[src/rtl/feature_stream_packer_if.sv]
// feature_stream_packer_if: output word stream of feature_stream_packer.
// Valid/ready handshake with a per-entry last marker.
interface feature_stream_packer_if #(
    parameter int BUS_W = 32
);
    logic [BUS_W-1:0] o_data;
    logic             o_valid;
    logic             o_last;
    logic             i_ready;

    modport master (
        output o_data,
        output o_valid,
        output o_last,
        input  i_ready
    );

    modport slave (
        input  o_data,
        input  o_valid,
        input  o_last,
        output i_ready
    );
endinterface

[src/rtl/feature_stream_packer.sv]
// feature_stream_packer: buffers CHIP feature records and serialises them
// as BUS_W words. Optional frame header/trailer: define FEAT_FRAME_MARK_EN.
module feature_stream_packer #(
    parameter int COORD_W = 10,
    parameter int SCORE_W = 8,
    parameter int DESC_W  = 256,
    parameter int BUS_W   = 32,
    parameter int DEPTH   = 8
) (
    input  logic                     i_clk,
    input  logic                     i_rst_n,
    input  logic [COORD_W-1:0]       i_coordinate_X,
    input  logic [COORD_W-1:0]       i_coordinate_Y,
    input  logic [SCORE_W-1:0]       i_score,
    input  logic [DESC_W-1:0]        i_descriptor,
    input  logic                     i_flag,
    input  logic                     i_start,
    input  logic                     i_end,
    feature_stream_packer_if.master  bus,
    output logic                     o_overflow,
    output logic [7:0]               o_drop_cnt,
    output logic [15:0]              o_feat_cnt,
    output logic [$clog2(DEPTH):0]   o_level
);

    localparam int REC_W = 2 * COORD_W + SCORE_W + DESC_W;
    localparam int WORDS = (REC_W + BUS_W - 1) / BUS_W;
    localparam int PAY_W = WORDS * BUS_W;
    localparam int ENT_W = PAY_W + 2;
    localparam int AW    = $clog2(DEPTH);
    localparam int LW    = AW + 1;
    localparam int IW    = $clog2(WORDS) + 1;

`ifdef FEAT_FRAME_MARK_EN
    localparam bit MARK_EN = 1'b1;
`else
    localparam bit MARK_EN = 1'b0;
`endif

    localparam logic [1:0] TAG_REC = 2'd0;
    localparam logic [1:0] TAG_HDR = 2'd1;
    localparam logic [1:0] TAG_TRL = 2'd2;

    typedef enum logic [1:0] {
        S_IDLE,
        S_LOAD,
        S_SEND
    } state_t;

    logic [ENT_W-1:0] mem_q [DEPTH];
    logic [AW-1:0]    wr_ptr_q;
    logic [AW-1:0]    rd_ptr_q;
    logic [LW-1:0]    level_q;
    logic [LW-1:0]    level_d;

    logic [15:0]      feat_q;
    logic [15:0]      feat_d;
    logic [15:0]      feat_base;
    logic [7:0]       drop_q;
    logic [7:0]       drop_d;
    logic [7:0]       drop_base;
    logic [8:0]       drop_sum;
    logic             ovf_q;
    logic             ovf_d;

    logic             in_frame_q;
    logic [15:0]      frame_idx_q;

    state_t           state_q;
    logic [PAY_W-1:0] pay_q;
    logic [IW-1:0]    idx_q;
    logic             valid_q;
    logic             last_q;

    logic             xfer;
    logic             pop;
    logic [LW:0]      free;
    logic [1:0]       avail;
    logic [1:0]       n_push;
    logic [1:0]       n_drop;
    logic             want_hdr;
    logic             want_trl;
    logic             acc_hdr;
    logic             acc_rec;
    logic             acc_trl;
    logic [PAY_W-1:0] rec_pay;
    logic [PAY_W-1:0] hdr_pay;
    logic [PAY_W-1:0] trl_pay;
    logic [ENT_W-1:0] ent0;
    logic [ENT_W-1:0] ent1;
    logic [ENT_W-1:0] head;
    logic [1:0]       head_tag;

    // Handshake, pop on final word, and free-slot budget for this cycle
    always_comb begin
        xfer  = valid_q & bus.i_ready;
        pop   = xfer & last_q;
        free  = (LW+1)'(DEPTH) - (LW+1)'(level_q) + (LW+1)'(pop);
        avail = (free >= (LW+1)'(2)) ? 2'd2 : free[1:0];
    end

    // Slot allocation: markers first, record takes what remains
    always_comb begin
        want_hdr = MARK_EN & i_start;
        want_trl = MARK_EN & i_end & (in_frame_q | i_start);
        acc_hdr  = want_hdr & (avail != 2'd0);
        acc_trl  = want_trl & (avail > {1'b0, acc_hdr});
        acc_rec  = i_flag &
                   (avail > ({1'b0, acc_hdr} + {1'b0, acc_trl}));
        n_push   = {1'b0, acc_hdr} + {1'b0, acc_rec} + {1'b0, acc_trl};
        n_drop   = {1'b0, i_flag & ~acc_rec}
                 + {1'b0, want_hdr & ~acc_hdr}
                 + {1'b0, want_trl & ~acc_trl};
    end

    // Frame accounting; start clears before this cycle's events
    always_comb begin
        feat_base = i_start ? 16'd0 : feat_q;
        feat_d    = feat_base;
        if (acc_rec && feat_base != 16'hFFFF) begin
            feat_d = feat_base + 16'd1;
        end
        drop_base = i_start ? 8'd0 : drop_q;
        drop_sum  = 9'(drop_base) + 9'(n_drop);
        drop_d    = drop_sum[8] ? 8'hFF : drop_sum[7:0];
        ovf_d     = (i_start ? 1'b0 : ovf_q) | (n_drop != 2'd0);
        level_d   = level_q - LW'(pop) + LW'(n_push);
    end

    // Entry payloads and in-order packing of up to two pushes
    always_comb begin
        rec_pay = PAY_W'({i_descriptor, i_score,
                          i_coordinate_Y, i_coordinate_X});
        hdr_pay = PAY_W'({16'h5EAD, frame_idx_q});
        trl_pay = PAY_W'({16'hE0D0, feat_d});
        if (acc_hdr) begin
            ent0 = {TAG_HDR, hdr_pay};
        end else if (acc_rec) begin
            ent0 = {TAG_REC, rec_pay};
        end else begin
            ent0 = {TAG_TRL, trl_pay};
        end
        if (acc_hdr && acc_rec) begin
            ent1 = {TAG_REC, rec_pay};
        end else begin
            ent1 = {TAG_TRL, trl_pay};
        end
        head     = mem_q[rd_ptr_q];
        head_tag = head[ENT_W-1 -: 2];
    end

    // Entry storage; the head stays resident until its last word leaves
    always_ff @(posedge i_clk) begin
        if (n_push != 2'd0) begin
            mem_q[wr_ptr_q] <= ent0;
        end
        if (n_push == 2'd2) begin
            mem_q[wr_ptr_q + AW'(1)] <= ent1;
        end
    end

    // FIFO pointers, occupancy and per-frame counters
    always_ff @(posedge i_clk or negedge i_rst_n) begin
        if (!i_rst_n) begin
            wr_ptr_q <= '0;
            rd_ptr_q <= '0;
            level_q  <= '0;
            feat_q   <= '0;
            drop_q   <= '0;
            ovf_q    <= 1'b0;
        end else begin
            wr_ptr_q <= wr_ptr_q + AW'(n_push);
            rd_ptr_q <= rd_ptr_q + AW'(pop);
            level_q  <= level_d;
            feat_q   <= feat_d;
            drop_q   <= drop_d;
            ovf_q    <= ovf_d;
        end
    end

    // Frame tracking: open frame flag and wrapping header index
    always_ff @(posedge i_clk or negedge i_rst_n) begin
        if (!i_rst_n) begin
            in_frame_q  <= 1'b0;
            frame_idx_q <= '0;
        end else begin
            if (i_start) begin
                frame_idx_q <= frame_idx_q + 16'd1;
            end
            if (i_end) begin
                in_frame_q <= 1'b0;
            end else if (i_start) begin
                in_frame_q <= 1'b1;
            end
        end
    end

    // Serializer: IDLE -> LOAD (capture head) -> SEND (word per transfer)
    always_ff @(posedge i_clk or negedge i_rst_n) begin
        if (!i_rst_n) begin
            state_q <= S_IDLE;
            pay_q   <= '0;
            idx_q   <= '0;
            valid_q <= 1'b0;
            last_q  <= 1'b0;
        end else begin
            unique case (state_q)
                S_IDLE: begin
                    if (level_q != '0) begin
                        state_q <= S_LOAD;
                    end
                end
                S_LOAD: begin
                    pay_q   <= head[PAY_W-1:0];
                    idx_q   <= '0;
                    valid_q <= 1'b1;
                    last_q  <= (head_tag != TAG_REC) || (WORDS == 1);
                    state_q <= S_SEND;
                end
                S_SEND: begin
                    if (xfer) begin
                        if (last_q) begin
                            valid_q <= 1'b0;
                            last_q  <= 1'b0;
                            state_q <= (level_d != '0) ? S_LOAD : S_IDLE;
                        end else begin
                            idx_q  <= idx_q + 1'b1;
                            pay_q  <= pay_q >> BUS_W;
                            last_q <= (idx_q + 1'b1 == IW'(WORDS - 1));
                        end
                    end
                end
                default: begin
                    state_q <= S_IDLE;
                end
            endcase
        end
    end

    assign bus.o_data  = pay_q[BUS_W-1:0];
    assign bus.o_valid = valid_q;
    assign bus.o_last  = last_q;
    assign o_level     = level_q;
    assign o_feat_cnt  = feat_q;
    assign o_drop_cnt  = drop_q;
    assign o_overflow  = ovf_q;

endmodule
[src/flat_wrapper.sv]
// flat-port wrapper written by rule: the top's interface ports become plain ports
module feature_stream_packer_flat 
#(
    parameter int COORD_W = 10,
    parameter int SCORE_W = 8,
    parameter int DESC_W  = 256,
    parameter int BUS_W   = 32,
    parameter int DEPTH   = 8
)
  (i_clk, i_rst_n, i_coordinate_X, i_coordinate_Y, i_score, i_descriptor, i_flag, i_start, i_end, o_overflow, o_drop_cnt, o_feat_cnt, o_level, bus_o_data, bus_o_valid, bus_o_last, bus_i_ready);
  feature_stream_packer_if #(.BUS_W(BUS_W)) bus_i ();
  input  logic i_clk;
  input  logic i_rst_n;
  input  logic [COORD_W-1:0] i_coordinate_X;
  input  logic [COORD_W-1:0] i_coordinate_Y;
  input  logic [SCORE_W-1:0] i_score;
  input  logic [DESC_W-1:0] i_descriptor;
  input  logic i_flag;
  input  logic i_start;
  input  logic i_end;
  output logic o_overflow;
  output logic [7:0] o_drop_cnt;
  output logic [15:0] o_feat_cnt;
  output logic [$clog2(DEPTH):0] o_level;
  output wire logic [$bits(bus_i.o_data)-1:0] bus_o_data;
  output wire logic [$bits(bus_i.o_valid)-1:0] bus_o_valid;
  output wire logic [$bits(bus_i.o_last)-1:0] bus_o_last;
  input wire logic [$bits(bus_i.i_ready)-1:0] bus_i_ready;
  assign bus_o_data = bus_i.o_data;
  assign bus_o_valid = bus_i.o_valid;
  assign bus_o_last = bus_i.o_last;
  assign bus_i.i_ready = bus_i_ready;
  feature_stream_packer #(.COORD_W(COORD_W), .SCORE_W(SCORE_W), .DESC_W(DESC_W), .BUS_W(BUS_W), .DEPTH(DEPTH)) u_core (.i_clk(i_clk), .i_rst_n(i_rst_n), .i_coordinate_X(i_coordinate_X), .i_coordinate_Y(i_coordinate_Y), .i_score(i_score), .i_descriptor(i_descriptor), .i_flag(i_flag), .i_start(i_start), .i_end(i_end), .bus(bus_i), .o_overflow(o_overflow), .o_drop_cnt(o_drop_cnt), .o_feat_cnt(o_feat_cnt), .o_level(o_level));
endmodule
[config.mk]
export PLATFORM = asap7
export DESIGN_NAME = feature_stream_packer_flat
export DESIGN_NICKNAME = d
export VERILOG_FILES = /design/src/rtl/feature_stream_packer_if.sv /design/src/rtl/feature_stream_packer.sv /design/src/flat_wrapper.sv
export SDC_FILE = /design/constraint.sdc
export NUM_CORES = 2
export LEC_CHECK = 0
export ABC_AREA = 1
export BUFFER_PORTS_ARGS = -buffer_cell BUFx4_ASAP7_75t_R
export CAP_MARGIN = 20
export CORE_ASPECT_RATIO = 0.5
export CORE_MARGIN = 1
export CORE_UTILIZATION = 49
export CORNER = BC
export DETAILED_ROUTE_END_ITERATION = 12
export HOLD_SLACK_MARGIN = 10.0
export PLACE_DENSITY = 0.67
export SLEW_MARGIN = 20
export SYNTH_ARGS = -nofsm -noshare
export SYNTH_HDL_FRONTEND = slang
export SYNTH_SLANG_ARGS = --single-unit
[constraint.sdc]
# times in ps, capacitances in fF
create_clock -name i_clk -period 765 [get_ports i_clk]
set_input_delay 76.5 -clock i_clk [delete_from_list [all_inputs] [get_ports i_clk]]
set_output_delay 76.5 -clock i_clk [all_outputs]
set_load 2 [all_outputs]
[asap7_excerpts/config.mk]
# Excerpt of asap7/config.mk
# The design's config.mk overrides what is set with ?=.
export DONT_USE_CELLS          = *x1p*_ASAP7* *xp*_ASAP7*
export DONT_USE_CELLS          += SDF* ICG*
export IO_PLACER_H             ?= M4
export IO_PLACER_V             ?= M5
export PLACE_DENSITY ?= 0.60
export MIN_ROUTING_LAYER       ?= M2
export MIN_CLK_ROUTING_LAYER   ?= M4
export MAX_ROUTING_LAYER       ?= M7
[asap7_excerpts/tech.lef]
# Excerpt of asap7/lef/asap7_tech_1x_201209.lef
LAYER M1
  TYPE ROUTING ;
  DIRECTION VERTICAL ;
  PITCH 0.036 ;
  WIDTH 0.018 ;
END M1
LAYER M2
  TYPE ROUTING ;
  DIRECTION HORIZONTAL ;
  WIDTH 0.018 ;
  PITCH 0.045 0.036 ;
END M2
LAYER M3
  TYPE ROUTING ;
  DIRECTION VERTICAL ;
  PITCH 0.036 ;
  WIDTH 0.018 ;
END M3
LAYER M4
  TYPE ROUTING ;
  DIRECTION HORIZONTAL ;
  PITCH 0.048 ;
  WIDTH 0.024 ;
END M4
LAYER M5
  TYPE ROUTING ;
  DIRECTION VERTICAL ;
  PITCH 0.048 ;
  WIDTH 0.024 ;
END M5
LAYER M6
  TYPE ROUTING ;
  DIRECTION HORIZONTAL ;
  PITCH 0.064 ;
  WIDTH 0.032 ;
END M6
LAYER M7
  TYPE ROUTING ;
  DIRECTION VERTICAL ;
  PITCH 0.064 ;
  WIDTH 0.032 ;
  TYPE ROUTING ;
  DIRECTION VERTICAL ;
END M7
# Excerpt of asap7/lef/asap7sc7p5t_28_R_1x_220121a.lef
SITE asap7sc7p5t
  CLASS CORE ;
  SIZE 0.054 BY 0.270 ;
END asap7sc7p5t
[asap7_excerpts/setRC.tcl]
# Excerpt of asap7/setRC.tcl
# kohm/um and fF/um, for estimates until the routed wires are extracted.
set_layer_rc -layer M2 -resistance 4.62311E-02 -capacitance 1.84542E-01
set_layer_rc -layer M3 -resistance 3.63251E-02 -capacitance 1.53955E-01
set_layer_rc -layer M4 -resistance 2.03083E-02 -capacitance 1.89434E-01
set_layer_rc -layer M5 -resistance 1.93005E-02 -capacitance 1.71593E-01
set_layer_rc -layer M6 -resistance 1.18619E-02 -capacitance 1.76146E-01
set_layer_rc -layer M7 -resistance 1.25311E-02 -capacitance 1.47030E-01
set_wire_rc -signal -resistance 3.23151E-02 -capacitance 1.73323E-01
set_wire_rc -clock -resistance 5.13971E-02 -capacitance 1.44549E-01
[asap7_excerpts/cells.lib]
/* Parts of the Liberty data used for synthesis and timing (excerpt, values as in the source).
   Cells: for some kinds of gate, the type with the most total area after synthesis. Some cells of
   the worst setup path after synthesis are included. Some of that path's arcs have their delay
   table, with only the index points near the path's slews and loads. Of an arc's conditions, only
   those that set its delay on the path are kept. The other tables are samples, cut to their first
   index points. Units and nominal conditions, the same in each file, are given once. Everything
   else is left out. */
/* asap7/lib/NLDM/asap7sc7p5t_AO_RVT_FF_nldm_211120.lib.gz */
library (asap7sc7p5t_AO_RVT_FF_nldm_211120) {
  delay_model : table_lookup;
  capacitive_load_unit (1,ff);
  leakage_power_unit : "1pW";
  time_unit : "1ps";
  voltage_unit : "1V";
  nom_temperature : 0;
  nom_voltage : 0.77;
  operating_conditions (PVT_0P77V_0C) {
    process : 1;
    temperature : 0;
    voltage : 0.77;
  }
  lu_table_template (delay_template_7x7_x1) {
    variable_1 : input_net_transition;
    variable_2 : total_output_net_capacitance;
  }
  cell (AO21x1_ASAP7_75t_R) {
    area : 0.08748;
    leakage_power () {
      value : 82.0151;
    }
    pin (Y) {
      direction : output;
      function : "(A1 * A2) + (B)";
      max_capacitance : 46.08;
      timing () {
        related_pin : "B";
        timing_sense : positive_unate;
        timing_type : combinational;
        when : "(!A1 * A2)";
        cell_rise (delay_template_7x7_x1) {
          index_1 ("5, 10");
          index_2 ("0.72, 1.44");
          values ( \
            "10.343, 12.4777", \
            "11.8318, 13.9384" \
          );
        }
      }
    }
    pin (A1) {
      direction : input;
      capacitance : 0.620008;
    }
    pin (A2) {
      direction : input;
      capacitance : 0.634173;
    }
    pin (B) {
      direction : input;
      capacitance : 0.634463;
    }
  }
}
/* asap7/lib/NLDM/asap7sc7p5t_INVBUF_RVT_FF_nldm_220122.lib.gz */
library (asap7sc7p5t_INVBUF_RVT_FF_nldm_211120) {
  lu_table_template (delay_template_7x7_x1) {
    variable_1 : input_net_transition;
    variable_2 : total_output_net_capacitance;
  }
  cell (BUFx2_ASAP7_75t_R) {
    area : 0.0729;
    leakage_power () {
      value : 86.9786;
    }
    pin (Y) {
      direction : output;
      function : "A";
      max_capacitance : 92.16;
    }
    pin (A) {
      direction : input;
      capacitance : 0.577042;
    }
  }
  cell (BUFx3_ASAP7_75t_R) {
    area : 0.08748;
    pin (Y) {
      direction : output;
      function : "A";
      max_capacitance : 92.16;
      timing () {
        related_pin : "A";
        timing_sense : positive_unate;
        timing_type : combinational;
        cell_rise (delay_template_7x7_x1) {
          index_1 ("20, 40");
          index_2 ("5.76, 11.52");
          values ( \
            "20.3944, 25.6585", \
            "24.0605, 29.4169" \
          );
        }
      }
    }
    pin (A) {
      direction : input;
      capacitance : 0.693513;
    }
  }
  cell (INVx1_ASAP7_75t_R) {
    area : 0.04374;
    leakage_power () {
      value : 32.6162;
    }
    pin (Y) {
      direction : output;
      function : "!A";
      max_capacitance : 46.08;
      timing () {
        related_pin : "A";
        timing_sense : negative_unate;
        timing_type : combinational;
        cell_rise (delay_template_7x7_x1) {
          index_1 ("5, 10");
          index_2 ("0.72, 1.44, 2.88");
          values ( \
            "5.14806, 7.10554, 10.9386", \
            "6.61307, 8.77241, 12.5882" \
          );
        }
      }
    }
    pin (A) {
      direction : input;
      capacitance : 0.683716;
    }
  }
}
/* asap7/lib/NLDM/asap7sc7p5t_SIMPLE_RVT_FF_nldm_211120.lib.gz */
library (asap7sc7p5t_SIMPLE_RVT_FF_nldm_250407) {
  lu_table_template (delay_template_7x7) {
    variable_1 : input_net_transition;
    variable_2 : total_output_net_capacitance;
  }
  cell (AND3x1_ASAP7_75t_R) {
    area : 0.08748;
    pin (Y) {
      direction : output;
      function : "(A * B * C)";
      max_capacitance : 46.08;
      timing () {
        related_pin : "A";
        timing_sense : positive_unate;
        timing_type : combinational;
        cell_rise (delay_template_7x7) {
          index_1 ("10, 20, 40, 80");
          index_2 ("0.72, 1.44, 2.88");
          values ( \
            "17.3127, 19.9042, 24.3472", \
            "19.8466, 22.4517, 26.9087", \
            "23.2598, 25.891, 30.4629", \
            "28.0943, 30.7526, 35.2763" \
          );
        }
      }
    }
    pin (A) {
      direction : input;
      capacitance : 0.653322;
    }
    pin (B) {
      direction : input;
      capacitance : 0.612447;
    }
    pin (C) {
      direction : input;
      capacitance : 0.645417;
    }
  }
  cell (NAND3x1_ASAP7_75t_R) {
    area : 0.16038;
    pin (Y) {
      direction : output;
      function : "(!A) + (!B) + (!C)";
      max_capacitance : 46.08;
      timing () {
        related_pin : "A";
        timing_sense : negative_unate;
        timing_type : combinational;
        cell_rise (delay_template_7x7) {
          index_1 ("20, 40");
          index_2 ("0.72, 1.44, 2.88");
          values ( \
            "11.1919, 13.8669, 18.2093", \
            "14.7761, 18.2424, 23.8799" \
          );
        }
      }
    }
    pin (A) {
      direction : input;
      capacitance : 1.42068;
    }
    pin (B) {
      direction : input;
      capacitance : 1.38196;
    }
    pin (C) {
      direction : input;
      capacitance : 1.33341;
    }
  }
  cell (NOR2x1_ASAP7_75t_R) {
    area : 0.08748;
    cell_leakage_power : 45.8729;
    leakage_power () {
      value : 45.8729;
    }
    pin (Y) {
      direction : output;
      function : "(!A * !B)";
      max_capacitance : 46.08;
      timing () {
        related_pin : "B";
        timing_sense : negative_unate;
        timing_type : combinational;
        cell_fall (delay_template_7x7) {
          index_1 ("5, 10");
          index_2 ("2.88, 5.76, 11.52");
          values ( \
            "11.061, 17.8188, 31.1867", \
            "12.5792, 19.3799, 32.7821" \
          );
        }
      }
    }
    pin (A) {
      direction : input;
      capacitance : 1.08944;
    }
    pin (B) {
      direction : input;
      capacitance : 1.10419;
    }
  }
}
/* asap7/lib/NLDM/asap7sc7p5t_SEQ_RVT_FF_nldm_220123.lib */
library (asap7sc7p5t_SEQ_RVT_FF_nldm_220123) {
  power_lut_template (passive_power_template_7x1) {
    variable_1 : input_transition_time;
  }
  cell (DFFHQNx1_ASAP7_75t_R) {
    area : 0.2916;
    leakage_power () {
      value : 150.698;
    }
    pin (QN) {
      direction : output;
      function : "IQN";
      max_capacitance : 46.08;
    }
    pin (CLK) {
      direction : input;
      capacitance : 0.52201;
      internal_power () {
        when : "(!D * !QN)";
        fall_power (passive_power_template_7x1) {
          index_1 ("5, 10, 20");
          values ( \
            "0.729938, 0.724046, 0.718802" \
          );
        }
      }
    }
    pin (D) {
      direction : input;
      capacitance : 0.62135;
    }
    ff (IQN,IQNN) {
      clocked_on : "CLK";
      next_state : "!D";
    }
  }
}
; ---- Use of the excerpt's cells after synthesis
[synth_cell_usage]
columns = lib_cell, count, area_um2
row1 = DFFHQNx1, 2280, 664.848
row2 = AO21x1, 5035, 440.462
row3 = NOR2x1, 1934, 169.186
row4 = BUFx2, 1016, 74.066
row5 = INVx1, 623, 27.250
row6 = AND3x1, 272, 23.795
row7 = BUFx3, 108, 9.448
row8 = NAND3x1, 5, 0.802
row9 = types not in the excerpt (27), 1509, 257.104
row10 = all cells, 12782, 1666.961

; ---- Slew, load and delay along the worst setup path after synthesis
; Ideal clock, no wire load.
[synth_path_start]
path_type = input to register
port_arrival_ps = 76.5
[synth_arcs]
columns = lib_cell, pins, edges, input_slew_ps, load_fF, cell_delay_ps
row1 = INVx1, A to Y, fall to rise, 0.0, 1.10, 4.6
row2 = NOR2x1, B to Y, rise to fall, 7.4, 3.12, 12.3
row3 = NAND3x1, A to Y, fall to rise, 24.3, 1.08, 13.4
row4 = NAND2x1, B to Y, rise to fall, 18.1, 3.82, 15.3
row5 = AOI21x1, A2 to Y, fall to rise, 21.7, 7.99, 30.2
row6 = NAND2x2, B to Y, rise to fall, 51.7, 10.57, 26.1
row7 = NOR2x2, B to Y, fall to rise, 35.7, 6.75, 21.7
row8 = BUFx3, A to Y, rise to rise, 29.3, 6.82, 23.1
row9 = BUFx2, A to Y, rise to rise, 17.2, 6.52, 23.8
row10 = AND3x1, A to Y, rise to rise, 22.3, 0.63, 19.9
row11 = AO21x1, B to Y, rise to rise, 8.9, 0.62, 11.2
[synth_capture]
arrival_ps = 278.1
required_ps = 749.8
setup_slack_ps = 471.8

==> key figures <==
Status
  • Status: complete, no violations

Clocking
  • Root buf cell: BUFx16f
  • Reg clk slew, reported paths: 17 ps
  • Num Clock Sinks: 2,608
  • Insertion delay to the later sink of the worst-skew pair: 99 ps
  • Hold buffer count at CTS: 964
  • Setup bufs post-CTS: 0
  • CTS Buf Count: 116
  • CTS tree: done
  • Clk buf depth: 3
  • H-tree depth: 3

Global routing
  • Tot GR Track Use: 13.3%
  • First-pass GRT wire length: 61,500 um
  • Largest net degree at the start of global routing: 138
  • GRT overflow: 0
  • Vias in the first global route: 105k

STA
  • Final setup margin: 206 ps
  • RSZ-0062 raised after global routing: no
  • Slew @ Worst Pin: 282 ps
  • Fin. max-slew vios: 0
  • Period minus WS final: 559 ps
  • Final setup fails: 0
  • Fin Clk Skew: 15.4 ps
  • Hold violation count in the final report: 0
  • Tcrit/Tclk final: 73.1%
  • Max Fclk: 1790 MHz
  • Setup tns final: 0 ps
  • Max-slew headroom: 11.8%

Routing
  • Initial drt markers: 3,088
  • Routed Antenna Nets: 0
  • DR pass1 iterations: 6
  • M3 routed WL: 19,900 um
  • M4 wire length: 4750 um
  • WL per Instance: 2.95 um
  • Remaining DRCs: 0
  • Vias per cell: 8.37
  • Drt total wl: 42,000 um
  • Via count: 119k
  • WL M2: 16,400 um

Flow run
  • Max_cap viols: 0

Yosys
  • Post-synth top flop: DFFHQNx1
  • Synth Area per Inst: 0.130 um2
  • Async SR Flop Fraction: 12.6%
  • Post-synthesis cell area: 0.00167 mm2
  • Post-synthesis simple-gate area fraction: 13.8%
  • Syn. warnings: 1
  • Combinational family with the most area after synthesis: compound AO/OA/AOI/OAI gates
  • Flops & latches, synth: 2,608
  • Fraction of the mapped netlist area in adder cells: 0.0122%
  • Compound-Gate Fraction of Synth Area: 32.0%
  • Post-synthesis xor/xnor area fraction: 0.202%
  • Distinct cells, synth: 35
  • Post-synthesis sequential area ratio: 47.3%
  • Post-Synthesis Cells: 12.8k

Pwr
  • Net Sw Power: 0.0102 W
  • Seq pwr share: 39.1%
  • Pwr Density: 16,500 mW/mm2
  • Leakage: 1000 nW
  • Cell-internal power: 0.0197 W
  • Clk network pwr share: 14.4%
  • Combinational power share: 46.5%
  • Worst VDD drop: 6.25 mV
  • Sw frac: 34.2%

Worst setup path
  • Crit-path cells: INVx1 -> NOR2x2 -> INVx1 -> NAND2x1 -> NAND2x2 -> INVx3 -> BUFx6f -> AO21x1
  • Max stage delay on crit path: 113 ps
  • Worst-path fanout max: 56
  • Worst path slowest cell: INVx1
  • Cell mode on critical path: INVx1
  • CP Capture Type: register
  • Reg2Reg Depth: 8
  • Setup Crit Path Kind: reg2reg
  • CP arrival: 633 ps
  • Element type at the critical path start: register
  • Worst path required time: 839 ps

Cells and area
  • Nets@finish: 13.9k
  • Area grow syn2layout: 8.58%
  • Ant. Diodes: 0
  • Fraction of layout cells with a size suffix above 1: 15.3%
  • Fin cells: 14.2k

Worst hold path
  • HP Class: in2reg
  • Worst hold stages: 4

Floorplan
  • Core area: 0.00338 mm2
  • # IOs: 353
  • Row cnt: 152
  • Die H: 43.2 um
  • Die width: 84.5 um
  • Die ar.: 0.00365 mm2
  • Initial Utilization: 49.3%

Placement
  • Placed Cells: 13.0k
  • Gpl congestion: 0.570
  • Final HPWL DP: 23,700 um
  • Port Buffers: 351
  • Place WS: 221 ps
-- final cells by class --
cell class	instances	area, um2
Clock inverter	43	5.21
Sequential cell	2608	789
Tie cell	328	14.3
Fill cell	17400	1570
Clock buffer	174	61.7
Timing Repair Buffer	1498	129
Inverter	628	27.7
Multi-Input combinational cell	8421	767
Tap cell	535	15.6
-- final timing paths --
check | startpoint | end | slack, ps
max | u_core.state_q[1]$_DFFE_PN0P_ | u_core.pay_q[60]$_DFFE_PN0P_ | 206
min | i_descriptor[166] | u_core.mem_q[0][194]$_DFFE_PP_ | 29
max reg2reg | u_core.state_q[1]$_DFFE_PN0P_ | u_core.pay_q[60]$_DFFE_PN0P_ | 206
min reg2reg | u_core.mem_q[0][289]$_DFFE_PP_ | u_core.mem_q[0][289]$_DFFE_PP_ | 37
max in group asynchronous | i_rst_n | u_core.pay_q[194]$_DFFE_PN0P_ | 651
min in group asynchronous | i_rst_n | u_core.pay_q[55]$_DFFE_PN0P_ | 38
-- synth_stat cells (108+ instances only) --
library cell / number / share of area, %
BUFx2: 1016 / 4.4
AO21x1: 5035 / 26
AO221x1: 129 / 1.1
AO22x1: 126 / 0.99
DFFASRHQNx1: 328 / 7.5
NOR2x1: 1934 / 10
DFFHQNx1: 2280 / 40
NAND2x1: 189 / 0.99
OA21x2: 117 / 0.72
AOI21x1: 143 / 1.0
INVx1: 623 / 1.6
BUFx3: 108 / 0.57
OAI21x1: 162 / 1.1
AND2x2: 148 / 0.78
AND3x1: 272 / 1.4
-- flip-flops by register name (all words and copies together), names as in the netlist --
| register | flops |
|---|---|
| u_core.pay_q | 284 |
| u_core.o_level | 4 |
| u_core.rd_ptr_q | 3 |
| u_core.mem_q | 2280 |
| u_core.o_drop_cnt | 8 |
| u_core.o_feat_cnt | 16 |
| u_core.bus.o_valid | 1 |
| u_core.bus.o_last | 1 |
| u_core.idx_q | 5 |
| u_core.state_q | 2 |
| u_core.wr_ptr_q | 3 |
| u_core.o_overflow | 1 |
-- critical path, delay by kind of cell, from the launching register on --
family	cells	cell delay [ps]
buffers and inverters	4	248
and+or+nand+nor	3	157
DFF	1	60
AOI/OAI and AO/OA	1	24
-- logic make-up (layout without fill, tap and decap cells) --
family          count (synthesis)  in the layout
other cells                     1            328
flops                        2608           2608
buf+inv                      1752           2343
compound gates               5793           5793
fa+ha+maj                       1              1
xor+xnor                       21             21
simple gates                 2606           2606
-- layer usage --
| metal | share of wire [%] | global-route usage (%) | vias to the layer above |
|---|---|---|---|
| M7 | 0.0024 | 0 | - |
| M6 | 0.0071 | 0 | 2 |
| M5 | 2.1 | 1.76 | 8 |
| M4 | 11 | 2.59 | 622 |
| M3 | 47 | 27.0 | 7684 |
| M2 | 39 | 33.5 | 66300 |
| M1 | - | - | 44600 |
-- placed cells by master (no fill, tap or decap), drive strengths merged --
master	synthesis	routed
AO31	1	1
AO22	126	126
OAI21	162	162
NAND2	191	191
OAI22	19	19
AO21	5035	5035
AND3	272	272
OR2	32	32
DFFASRHQN	328	328
INV	628	666
AOI21	143	143
AO221	129	129
XNOR2	6	6
AOI22	3	3
FA	1	1
OA211	44	44
BUF	1124	1672
AND5	2	2
AND4	4	4
NOR3	6	6
OA21	117	117
AO32	14	14
NOR2	1942	1942
OR5	2	2
CKINVDC	0	5
DFFHQN	2280	2280
TIEHI	1	328
AND2	148	148
XOR2	15	15
OR4	2	2
NAND3	5	5
-- metrics by stage --
| stage | util (%) | hold WS, ps | instance area [um2] | power, W |
|---|---|---|---|---|
| finish | 53.5 | 28.9 | 1810 | 0.0299 |
| floorplan | - | 35.1 | 1680 | 0.0234 |
| CTS | 53.4 | 10.0 | 1810 | 0.0297 |
| global placement | 49.3 | 36.2 | 1670 | 0.0250 |
| detailed placement | 49.3 | 36.4 | 1670 | 0.0251 |
| global route | 53.5 | 18.8 | 1810 | 0.0307 |
-- power by group through the flow --
| stage | Combinational (W) | Clock, W | Sequential (W) |
|---|---|---|---|
| final | 0.0139 | 0.00431 | 0.0117 |
| after global routing | 0.0144 | 0.00446 | 0.0118 |
| after CTS | 0.0137 | 0.00432 | 0.0117 |
| after detailed placement | 0.0133 | 0 | 0.0119 |
| after floorplan | 0.0117 | 0 | 0.0117 |
| after global placement | 0.0132 | 0 | 0.0118 |
(Power assumes the default switching activity.)
